## src/rtl/pifo_pushout.sv

```systemverilog
// rtl/pifo_pushout.sv - sorted-array PIFO with optional push-out on full and occupancy count
//
// Purpose:
//   Holds up to NUM_ELEMENTS (rank, payload) entries in a sorted register array.
//   Slot 0 is the head (lowest rank).
//   Equal ranks leave in arrival order.
//   With MODE_PUSHOUT=1 an enqueue on a full queue evicts the worst entry.
//   The worst entry is either the tail or the incoming entry, and it is
//   reported on the evict port.
//   With MODE_PUSHOUT=0 the queue back-pressures when full.
//
// Optional feature macro: PIFO_CLEAR_ALL_EN (adds i__clear_all)
//
// Ports:
//   clk, reset                  clock, synchronous active-high reset
//   i__clear_all                (PIFO_CLEAR_ALL_EN only) flush all entries
//   i__data_in_valid/_priority/i__data_in, o__data_in_ready    enqueue side
//   o__data_out_valid/_priority/o__data_out, i__data_out_ready dequeue side (registered head)
//   o__evict_valid/_priority/_data   one-cycle registered eviction report
//   o__count, o__full, o__empty      occupancy
module pifo_pushout #(
    parameter int NUM_ELEMENTS   = 16,
    parameter int PRIORITY_WIDTH = 8,
    parameter int DATA_WIDTH     = 16,
    parameter int MODE_PUSHOUT   = 1,
    localparam int CW            = $clog2(NUM_ELEMENTS + 1)
) (
    input  logic                      clk,
    input  logic                      reset,
`ifdef PIFO_CLEAR_ALL_EN
    input  logic                      i__clear_all,
`endif
    input  logic                      i__data_in_valid,
    input  logic [PRIORITY_WIDTH-1:0] i__data_in_priority,
    input  logic [DATA_WIDTH-1:0]     i__data_in,
    output logic                      o__data_in_ready,
    output logic                      o__data_out_valid,
    output logic [PRIORITY_WIDTH-1:0] o__data_out_priority,
    output logic [DATA_WIDTH-1:0]     o__data_out,
    input  logic                      i__data_out_ready,
    output logic                      o__evict_valid,
    output logic [PRIORITY_WIDTH-1:0] o__evict_priority,
    output logic [DATA_WIDTH-1:0]     o__evict_data,
    output logic [CW-1:0]             o__count,
    output logic                      o__full,
    output logic                      o__empty
);

    logic [PRIORITY_WIDTH-1:0] slot_pri   [NUM_ELEMENTS];
    logic [DATA_WIDTH-1:0]     slot_data  [NUM_ELEMENTS];
    logic [NUM_ELEMENTS-1:0]   slot_valid;
    logic [CW-1:0]             count;

    logic [PRIORITY_WIDTH-1:0] base_pri   [NUM_ELEMENTS];
    logic [DATA_WIDTH-1:0]     base_data  [NUM_ELEMENTS];
    logic [PRIORITY_WIDTH-1:0] next_pri   [NUM_ELEMENTS];
    logic [DATA_WIDTH-1:0]     next_data  [NUM_ELEMENTS];
    logic [NUM_ELEMENTS-1:0]   next_valid;
    logic [CW-1:0]             base_cnt;
    logic [CW-1:0]             next_cnt;
    logic [CW-1:0]             pos;

    logic                      full;
    logic                      deq;
    logic                      accept;
    logic                      po_full;
    logic                      replace;
    logic                      reject;
    logic                      insert;
    logic                      evict_valid_n;
    logic [PRIORITY_WIDTH-1:0] evict_pri_n;
    logic [DATA_WIDTH-1:0]     evict_data_n;
    logic                      clear;

`ifdef PIFO_CLEAR_ALL_EN
    assign clear = i__clear_all;
`else
    assign clear = 1'b0;
`endif

    assign full                 = (count == CW'(NUM_ELEMENTS));
    assign o__full              = full;
    assign o__empty             = (count == '0);
    assign o__count             = count;
    assign o__data_out_valid    = ~o__empty;
    assign o__data_out_priority = slot_pri[0];
    assign o__data_out          = slot_data[0];
    assign o__data_in_ready     = (MODE_PUSHOUT != 0) ? 1'b1 : ~full;

    always_comb begin
        deq     = i__data_out_ready && (count != '0);
        accept  = i__data_in_valid && o__data_in_ready;
        // Only reachable in push-out mode; back-pressure mode never accepts on full.
        po_full = accept && full && !deq;
        replace = po_full && (i__data_in_priority < slot_pri[NUM_ELEMENTS-1]);
        reject  = po_full && !replace;
        insert  = accept && !reject;

        // Post-dequeue view of the array; vacated slots are kept at zero so
        // invalid slots always read as zero.
        base_cnt = count - CW'(deq);
        for (int i = 0; i < NUM_ELEMENTS; i++) begin
            if (deq) begin
                base_pri[i]  = (i < NUM_ELEMENTS - 1) ? slot_pri[(i < NUM_ELEMENTS - 1) ? i + 1 : i]  : '0;
                base_data[i] = (i < NUM_ELEMENTS - 1) ? slot_data[(i < NUM_ELEMENTS - 1) ? i + 1 : i] : '0;
            end else begin
                base_pri[i]  = slot_pri[i];
                base_data[i] = slot_data[i];
            end
        end

        // Insert after every valid entry whose rank is <= the incoming rank.
        pos = '0;
        for (int i = 0; i < NUM_ELEMENTS; i++) begin
            if ((CW'(i) < base_cnt) && (base_pri[i] <= i__data_in_priority))
                pos = pos + 1'b1;
        end

        // On replace the array is full.
        // The shift-right drops the old tail off the end.
        for (int i = 0; i < NUM_ELEMENTS; i++) begin
            if (!insert || (CW'(i) < pos)) begin
                next_pri[i]  = base_pri[i];
                next_data[i] = base_data[i];
            end else if (CW'(i) == pos) begin
                next_pri[i]  = i__data_in_priority;
                next_data[i] = i__data_in;
            end else begin
                next_pri[i]  = base_pri[(i == 0) ? 0 : i - 1];
                next_data[i] = base_data[(i == 0) ? 0 : i - 1];
            end
        end

        if (po_full)
            next_cnt = count;
        else
            next_cnt = base_cnt + CW'(insert);

        for (int i = 0; i < NUM_ELEMENTS; i++)
            next_valid[i] = (CW'(i) < next_cnt);

        evict_valid_n = po_full;
        evict_pri_n   = '0;
        evict_data_n  = '0;
        if (replace) begin
            evict_pri_n  = slot_pri[NUM_ELEMENTS-1];
            evict_data_n = slot_data[NUM_ELEMENTS-1];
        end else if (reject) begin
            evict_pri_n  = i__data_in_priority;
            evict_data_n = i__data_in;
        end
    end

    always_ff @(posedge clk) begin
        if (reset || clear) begin
            count             <= '0;
            slot_valid        <= '0;
            o__evict_valid    <= 1'b0;
            o__evict_priority <= '0;
            o__evict_data     <= '0;
            for (int i = 0; i < NUM_ELEMENTS; i++) begin
                slot_pri[i]  <= '0;
                slot_data[i] <= '0;
            end
        end else begin
            count             <= next_cnt;
            slot_valid        <= next_valid;
            o__evict_valid    <= evict_valid_n;
            o__evict_priority <= evict_pri_n;
            o__evict_data     <= evict_data_n;
            for (int i = 0; i < NUM_ELEMENTS; i++) begin
                slot_pri[i]  <= next_pri[i];
                slot_data[i] <= next_data[i];
            end
        end
    end

endmodule

```

## config.mk

```make
export PLATFORM = asap7
export DESIGN_NAME = pifo_pushout
export DESIGN_NICKNAME = d
export VERILOG_FILES = /design/src/rtl/pifo_pushout.sv
export SDC_FILE = /design/constraint.sdc
export NUM_CORES = 1
export LEC_CHECK = 0
export BUFFER_PORTS_ARGS = -buffer_cell BUFx2_ASAP7_75t_R
export CELL_PAD_IN_SITES_DETAIL_PLACEMENT = 0
export CELL_PAD_IN_SITES_GLOBAL_PLACEMENT = 1
export CORE_MARGIN = 1
export CORE_UTILIZATION = 51
export CORNER = BC
export CTS_BUF_LIST = BUFx16f_ASAP7_75t_R
export DETAILED_ROUTE_END_ITERATION = 16
export PLACE_DENSITY_LB_ADDON = 0.1
export SYNTH_ARGS = -nofsm -noshare
export SYNTH_HDL_FRONTEND = slang
export SYNTH_SLANG_ARGS = --single-unit
```

## constraint.sdc

```tcl
# times in ps, capacitances in fF
create_clock -name clk -period 1430 [get_ports clk]
set_clock_uncertainty 10 [all_clocks]
set_input_delay 143 -clock clk [delete_from_list [all_inputs] [get_ports clk]]
set_output_delay 143 -clock clk [all_outputs]
set_load 1 [all_outputs]
```

==> results.md, run 1 <==
- Status: finished with violations
- Failing checks: slew limit
- CTS tree: built
- Kind of cell adding the most delay to the critical path: adder cells
- R2R cell count: 35
- Clock latency on the worst-skew pair: 66 ps
- Clock Sinks: 414
- Antenna-violating nets left: 0
- Die ar.: 1023 um^2
- Sequential area share after synthesis: 26.32%
- RSZ-0062 raised after global routing: no
- Multi-input gate area: 300.1 um^2
- Mean Syn Cell Area: 0.1208 um^2
- Max-capacitance violation count: 0
- Sum of buffers and inverters on the critical path: 6
- Final hold viol count: 0
- Post-synth top area cell: DFFHQNx1
- Startpoint Class: primary input
- Area added between synthesis and finish: -0.5149%
- Share of layout cells above drive strength 1: a little under two fifths
- Area contributors post-synth: DFFHQNx1 26%, AO21x1 9.0%, AND2x2 7.7%
- Worst setup path start: i__data_out_ready
- Final Cell Area: 456.3 um^2
- Cell count along the critical path: 36
- Post-cts resize count: 0
- Slew HR: -25.95%
- Clk root buf: BUFx16f
- Gate Count Post-Synth: 3797
- Simple-gate share of the synthesized area: about a quarter
- Site Rows: 110
- Tightest Pin Transition: 403.0 ps
- Final slew viol count: approximately 140
- Crit. End Element: register
- Tcrit/Tclk final: a little under 90%
- I/O pin cnt: 86
- Starting Density: 51.63%
- Pin count of the biggest net entering global routing: 128
- CTS Buf Count: 25
- Die height: around 32 um
- Mapped cell area: ~460 um^2
- FILL cells: 4754
- Nets: 3586
- Reg2reg setup slack: between 200 and 250 ps
- Setup tns final: 0 ps
- Setup violations, final: 0
- Clk buf depth: 3
- Congestion Overflow GR: 0
- Post-synthesis register bit count: 414
- Initial drt markers: 854
- Die W: 31.99 um
- Number of port buffers: 84
- Global-route wire length before repair: 18310 um
- CP peak stage delay: 80 ps
- WP data required: roughly 1500 ps
- Endpoint of the worst hold path: slot_data[0][21]
- Setup CP Type: primary input to register
- Commonest non-fill, non-tap cells in the layout: 470 x AO21x1, 414 x DFFHQNx1, 404 x AND2x2
- Drt total wl: 12370 um
- Remaining DRCs: 0
- Largest family of logic cells by synthesized area: compound AO/OA/AOI/OAI gates
- Worst hold start: slot_data[0][21]
- CP arrival: 1270 ps
- H-tree Lvls: 1
- Routed length per instance: around 3.2 um
- Vias per cell: around 9
- Gpl congestion: 0.6041
- Hold depth: 3
- Cell mode on critical path: MAJx2
- Final HPWL DP: a little over 8000 um
- Vias in the first global route: 32210
- Dominant synthesized flop cell: DFFHQNx1
- Hold Buf Count CTS: 0
- Critical Path Slowest Stage Cell: FAx1
- # Post-CTS Setup Buffers: 0
- CORE AREA: 888.5 um^2
- Achievable frequency: slightly above 0.8 GHz
- Worst-path fanout max: 64
- Compound-Gate Fraction of Synth Area: a little over a third
- Ys async rst share: 0%
- Sequential cell area: 120.7 um^2
- Post-synth top area share: between 20% and 30%
- Xor and xnor area share after synthesis: 2.320%
- Area share of fa/ha/maj cells after synthesis: 1.494%
- Total track usage: 13.88%
- Router iterations before antenna repair: 4
- Yosys warns: 1
- Commonest non-fill, non-tap cell in the layout: AO21x1
- Vias post-DR: 35650
- Synth Net Count: 3829
- Fin crit period: 1238 ps
- Placement Cell Area: approximately 450 um^2
- Yosys cell types: 55
- R2r startpoint: o__count[4]
- Diodes inserted: 0
- Reg2reg end: slot_data[1][45]
- Reg clk slew, reported paths: 12 ps
- Min-Delay Path Class: register to register
worst min-delay path, stage by stage (launching register included):
cell      delay [ps]
DFFHQNx1          39
AOI21x1           11
OAI21x1            9
AOI21x1            6
final cells by class:
class / instances / share of cell area (%)
Timing Repair Buffer: 137 / 2.572
Inverter: 138 / 1.332
Sequential cell: 414 / 26.45
Tap cell: 276 / 1.764
Tie cell: 1 / 0.009585
Clock inverter: 18 / 0.2875
Multi-Input combinational cell: 2837 / 65.75
Clock buffer: 26 / 1.828
synth_stat cells, types with 5 or more instances:
cell	count
AO21x1	472
DFFHQNx1	414
AND2x2	404
BUFx2	336
NAND2x1	258
OA211x2	220
OA21x2	216
AOI21x1	179
NOR2x1	154
AND3x1	152
INVx1	138
OR3x1	125
OR2x2	82
AOI211x1	78
XNOR2x2	54
OAI21x1	51
MAJx2	46
AO221x1	43
OA31x2	39
BUFx3	36
OA22x2	35
AND4x1	34
AOI221x1	27
AO32x1	24
OR4x1	22
OAI22x1	20
BUFx6f	15
BUFx4	11
AO22x1	10
BUFx4f	9
NOR3x1	9
AO211x2	8
OR5x1	8
XOR2x2	8
AND5x1	6
AND2x4	5
sequential cells by signal, indices dropped and copies added (netlist names):
register,flops
o__count,5
o__evict_data,16
o__evict_priority,8
o__evict_valid,1
slot_data,256
slot_pri,128
logic make-up (layout without fill, tap and decap cells):
group	after synthesis	count (layout)
fa+ha+maj	50	50
xor+xnor	66	66
buf+inv	545	319
compound gates	1441	1441
other cells	1	1
flops	414	414
simple gates	1280	1280
worst max path at each step:
stage                                  end  slack, ps
final                     slot_data[1][45]        192
after global routing      slot_data[0][33]        165
after CTS                  slot_pri[0][17]        223
after detailed placement   slot_pri[0][17]        150
after global placement     slot_pri[0][16]        172
after floorplan           slot_data[1][47]        254
metrics by stage:
stage	hold slack (ps)	worst slack, ps	std cells	utilization (%)
floorplan	39.95	254.3	3797	-
detailed placement	42.25	150.0	3803	50.27
global placement	41.10	171.6	3802	50.24
finish	42.71	191.6	3847	51.36
global route	44.15	165.2	3847	51.36
CTS	42.51	222.7	3847	51.36
layer usage:
layer	global-route usage (%)	wire [um]	share of wire (%)	vias to the layer above
M7	0	0	0	-
M4	2.108	1093	8.8	192
M1	-	-	-	12930
M2	32.58	4660	38	20390
M6	0	0	0	0
M5	1.713	219	1.8	0
M3	30.36	6393	52	2135
Power of run 1 is not shown: default switching activity piles up to over one toggle a cycle in this logic, so the estimate is an artifact.
==> run 2: changes to the inputs <==
Settings changed: CORE_UTILIZATION 51 to 30.
==> run 2 against run 1 <==
Effect of this change:
- the run still ends with slew limit unresolved
- sequential share of layout area down 0.23 points
- cell count up 2.4%
- design area up 0.87%
- fmax down 5.2%
- utilization down 21 points
- first-iteration DRC count down 26%
- via count down 1.6%
- critical path depth down 6
- global-route usage down 4.0 points
- non-clock buffer count up 5
- flip-flop and latch count unchanged
- worst setup slack worse by 67 ps
==> results.md, run 2 (synthesized netlist as in run 1, its figures left out) <==
- Status: finished with violations
- Failing checks: slew limit
- Slew HR: -0.9262% (+25 points)
- WP data required: 1475 ps (+13 ps)
- Die W: 41.10 um (+28%)
- WL M3: 7125 um (+11%)
- Drt total wl: 14530 um (+18%)
- Routed length per instance: 3.689 um (+15%)
- # Post-CTS Setup Buffers: 0 (unchanged)
- Remaining DRCs: 0 (unchanged)
- Clk root buf: BUFx16f
- I/O pin cnt: 86 (unchanged)
- Final HPWL DP: 9620 um (+18%)
- Initial drt markers: 633 (-26%)
- Final core utilization: 30.32% (-21 points)
- H-tree Lvls: 1 (unchanged)
- Endpoint of the worst hold path: slot_data[0][122]
- CP peak stage delay: 90 ps (+10 ps)
- Clock latency on the worst-skew pair: 70 ps (+4 ps)
- Setup tns final: 0 ps (unchanged)
- Biggest regs: slot_data: 256 flops, slot_pri: 128 flops, o__evict_data: 16 flops
- Startpoint Class: primary input
- Final hold viol count: 0 (unchanged)
- Number of port buffers: 84 (unchanged)
- Number of flip-flops under the largest register name: 256 (unchanged)
- CORE AREA: 1518 um^2 (+71%)
- Biggest register: slot_data
- Die height: 41.10 um (+28%)
- Tcrit/Tclk final: 91.32% (+4.7 points)
- Vias post-DR: 35090 (-1.6%)
- Pin count of the biggest net entering global routing: 120 (-6.3%)
- Post-cts resize count: 0 (unchanged)
- Area added between synthesis and finish: 0.3466%
- CP arrival: 1351 ps (+80 ps)
- Site Rows: 144 (+31%)
- Max Used Layer: M5
- Share of layout cells above drive strength 1: 37.52% (+0.20 points)
- Commonest non-fill, non-tap cell in the layout: AO21x1
- Worst-path fanout max: 67 (+4.7%)
- R2r startpoint: o__count[4]
- Diodes inserted: 0 (unchanged)
- Gpl congestion: 0.5661 (-6.3%)
- Final Worst Setup Slack: 124.2 ps (-67.45 ps)
- Critical Path Slowest Stage Cell: NAND2x2
- Worst hold start: slot_data[0][122]
- Hold Buf Count CTS: 0 (unchanged)
- Antenna-violating nets left: 0 (unchanged)
- R2R cell count: 29 (-17%)
- Reg clk slew, reported paths: 14 ps (about the same)
- Final slew viol count: 9 (-94%)
- Achievable frequency: 0.7658 GHz (-5.2%)
- Router iterations before antenna repair: 6 (+2)
- Die ar.: 1689 um^2 (+65%)
- Place WS: 101.3 ps (-48.76 ps)
- Reg2reg setup slack: 157 ps (-66 ps)
- Hold depth: 3 (unchanged)
- Clk buf depth: 3 (unchanged)
- Fin crit period: 1306 ps (+67.45 ps)
- M4 Routed Length: 631 um (-42%)
- Clock Sinks: 414 (unchanged)
- RSZ-0062 raised after global routing: no
- Max-capacitance violation count: 0 (unchanged)
- Min-Delay Path Class: register to register
- Total track usage: 9.910% (-4.0 points)
- Cell mode on critical path: XNOR2x2
- Crit. End Element: register
- Vias in the first global route: 32210 (+0.0031%)
- Vias per cell: 8.906 (-3.9%)
- Nets: 3593 (+0.20%)
- Setup violations, final: 0 (unchanged)
- Global-route wire length before repair: 20660 um (+13%)
- CTS tree: built
- CTS Buf Count: 27 (+8.0%)
- Starting Density: 30.22% (-21 points)
- M2 wire length: 6607 um (+42%)
- Commonest non-fill, non-tap cells in the layout: 469 x AO21x1, 414 x DFFHQNx1, 404 x AND2x2
- Congestion Overflow GR: 0 (unchanged)
- Tightest Pin Transition: 323.0 ps (-80.08 ps)
- Setup CP Type: primary input to register
- Reg2reg end: slot_data[1][36]
run 2: cell types whose count changed in the layout (fill, tap and decap cells not counted):
cell / change
BUFx16f: +4
BUFx3: +4
AO21x1: -1
AO21x2: +1
BUFx6f: -1
CKINVDCx8: -1
INVx1: -1
INVx3: +1
INVx6: +1
INVx8: +1
run 2: stage by stage:
step | cells | hold slack, ps | area (um^2)
floorplan | 3797 | 39.95 | 458.7
global placement | 3890 | 42.63 | 449.1
detailed placement | 3891 | 42.69 | 449.4
CTS | 3938 | 42.33 | 459.6
global route | 3940 | 45.27 | 460.3
finish | 3940 | 42.68 | 460.3
run 2: worst max-delay path: cells and delay by family:
kind	cells	cell delay [ps]
AO/OA/AOI/OAI	7	186
XOR/XNOR	7	191
adder cells (fa/ha/maj)	2	129
buffers and inverters	6	257
AND/OR/NAND/NOR	8	324
run 2: how the worst max path moves through the flow:
stage                            end         startpoint  cells past startpoint
floorplan           slot_data[1][47]  i__data_out_ready                     43
global placement    slot_data[1][47]  i__data_out_ready                     30
detailed placement  slot_data[1][47]  i__data_out_ready                     30
CTS                 slot_data[1][47]  i__data_out_ready                     30
global route        slot_data[1][36]  i__data_out_ready                     30
finish              slot_data[1][36]  i__data_out_ready                     30
run 2: layout make-up:
| cell class | instances | area (um^2) |
|---|---|---|
| Fill cell | 7485 | 1058 |
| Multi-Input combinational cell | 2837 | 300.1 |
| Sequential cell | 414 | 120.7 |
| Timing Repair Buffer | 142 | 12.58 |
| Tap cell | 361 | 10.53 |
| Clock buffer | 28 | 8.981 |
| Inverter | 138 | 6.080 |
| Clock inverter | 19 | 1.283 |
| Tie cell | 1 | 0.04374 |
run 2: layer usage:
| layer | GRT usage [%] | up-vias |
|---|---|---|
| M1 | - | 12950 |
| M2 | 25.15 | 20790 |
| M3 | 20.58 | 1235 |
| M4 | 1.070 | 113 |
| M5 | 0.9204 | 0 |
| M6 | 0 | 0 |
| M7 | 0 | - |
Power of run 2 is left out for the same reason.
==> run 3: changes to the inputs <==
Settings changed: CORE_ASPECT_RATIO set to 0.6.
==> run 3 against run 2 <==
Effect of this change:
- the run now ends clean
- via count up 4.6%
- hold slack worse by 0.35 ps
- cell count down 0.46%
- first-iteration DRC count up 38%
- critical path type is now register to register
==> results.md, run 3 (synthesized netlist as in run 1, its figures left out) <==
- Status: completed
- Final HPWL DP: 10580 um (+10%)
- Gpl congestion: 0.5697 (+0.64%)
- Cell mode on critical path: XNOR2x2
- Routed length per instance: 4.057 um (+10%)
- Tightest Pin Transition: 299.0 ps (-23.98 ps)
- CORE AREA: 1512 um^2 (-0.42%)
- Router iterations before antenna repair: 4 (-2)
- Biggest regs: slot_data: 256 flops, slot_pri: 128 flops, o__evict_data: 16 flops
- Area added between synthesis and finish: 0.4705%
- Post-cts resize count: 0 (unchanged)
- Congestion Overflow GR: 0 (unchanged)
- Global-route wire length before repair: 21780 um (+5.4%)
- Biggest register: slot_data
- WL M3: 6042 um (-15%)
- Clock latency on the worst-skew pair: 67 ps (-4 ps)
- Final slew viol count: 0 (-9)
- Critical Path Slowest Stage Cell: DFFHQNx1
- Die W: 52.48 um (+28%)
- Number of port buffers: 84 (unchanged)
- Commonest non-fill, non-tap cell in the layout: AO21x1
- CTS Buf Count: 25 (-7.4%)
- Diodes inserted: 0 (unchanged)
- WP data required: 1471 ps (-4 ps)
- Slew HR: 6.567% (+7.5 points)
- Vias in the first global route: 29930 (-7.1%)
- # Post-CTS Setup Buffers: 0 (unchanged)
- Clock Sinks: 414 (unchanged)
- Final hold viol count: 0 (unchanged)
- Setup violations, final: 0 (unchanged)
- Number of flip-flops under the largest register name: 256 (unchanged)
- Achievable frequency: 0.7887 GHz (+3.0%)
- Initial drt markers: 875 (+38%)
- Sum of buffers and inverters on the critical path: 7 (+1)
- Vias per cell: 9.361 (+5.1%)
- Tcrit/Tclk final: 88.67% (-2.7 points)
- RSZ-0062 raised after global routing: no
- Commonest non-fill, non-tap cells in the layout: 469 x AO21x1, 414 x DFFHQNx1, 404 x AND2x2
- Worst-path fanout max: 56 (-16%)
- Hold Buf Count CTS: 0 (unchanged)
- Reg clk slew, reported paths: 15 ps (about the same)
- Reg2reg setup slack: 162 ps (+5 ps)
- Max-capacitance violation count: 0 (unchanged)
- M2 wire length: 8459 um (+28%)
- Clk root buf: BUFx16f
- Share of layout cells above drive strength 1: 37.72% (+0.20 points)
- Die height: 32.29 um (-21%)
- Antenna-violating nets left: 0 (unchanged)
- CP peak stage delay: 85 ps (-5 ps)
- Crit. End Element: register
- FILL cells: 7177 (-4.1%)
- Startpoint Class: register
- Drt total wl: 15910 um (+9.5%)
- Vias post-DR: 36710 (+4.6%)
- Site Rows: 111 (-23%)
- Nets: 3601 (+0.22%)
- Total track usage: 10.72% (+0.81 points)
- Kind of cell adding the most delay to the critical path: simple AND/OR/NAND/NOR gates
- CP arrival: 1309 ps (-42 ps)
- Fin crit period: 1268 ps (-37.91 ps)
- Pin count of the biggest net entering global routing: 109 (-9.2%)
- Clk buf depth: 3 (unchanged)
- Setup CP Type: register to register
- I/O pin cnt: 86 (unchanged)
- Starting Density: 30.35% (+0.13 points)
- Remaining DRCs: 0 (unchanged)
- H-tree Lvls: 1 (unchanged)
- M4 Routed Length: 1227 um (+94%)
- Setup tns final: 0 ps (unchanged)
- CTS tree: built
- Die ar.: 1695 um^2 (+0.31%)
- Min-Delay Path Class: register to register
==> run 3: changes by cell type in the layout (fill, tap and decap cells not counted), moves of 2 or more <==
cell,previous run,this run
INVx1,141,139
BUFx3,43,54
CKINVDCx5p33,0,2
INVx2,8,5
==> run 3: path summary, 6_finish.rpt <==
| check | start | end | cells after the start |
|---|---|---|---|
| worst min register to register | slot_data[1][113] | o__evict_data[1] | 2 |
| worst max register to register | o__count[4] | slot_data[1][67] | 33 |
| worst min-delay path | slot_data[1][113] | o__evict_data[1] | 2 |
| worst max-delay path | o__count[4] | slot_data[1][67] | 33 |
==> run 3: final cells by class <==
type | count | area, um^2 | share of cell area (%)
Timing Repair Buffer | 152 | 13.08 | 2.838
Tie cell | 1 | 0.04374 | 0.009491
Inverter | 138 | 6.080 | 1.319
Clock buffer | 30 | 9.623 | 2.088
Sequential cell | 414 | 120.7 | 26.19
Multi-Input combinational cell | 2837 | 300.1 | 65.11
Clock inverter | 15 | 1.473 | 0.3195
Tap cell | 335 | 9.769 | 2.120
==> run 3: per-stage QoR <==
stage	hold WS, ps	setup WS [ps]	utilization, %	cell area (um^2)	instances
final	42.33	162.1	30.49	460.9	3922
after global routing	44.29	126.0	30.49	460.9	3922
after CTS	39.02	207.5	30.49	460.9	3922
after detailed placement	42.70	179.2	29.75	449.8	3877
after global placement	43.15	180.3	29.73	449.3	3875
after floorplan	39.95	254.3	-	458.7	3797
==> run 3: routing by layer <==
metal / track usage (%) / share of wire [%]
M4: 2.552 / 7.7
M2: 32.56 / 53
M5: 0.7744 / 1.1
M6: 0 / 0
M7: 0 / 0
M3: 16.85 / 38
==> run 3: tightest hold or removal path, delay by kind of cell (launching register included) <==
| kind | cells | cell delay, ps |
|---|---|---|
| AOI/OAI and AO/OA | 1 | 17 |
| DFF | 1 | 43 |
| and+or+nand+nor | 1 | 11 |
Power of run 3 is left out for the same reason.
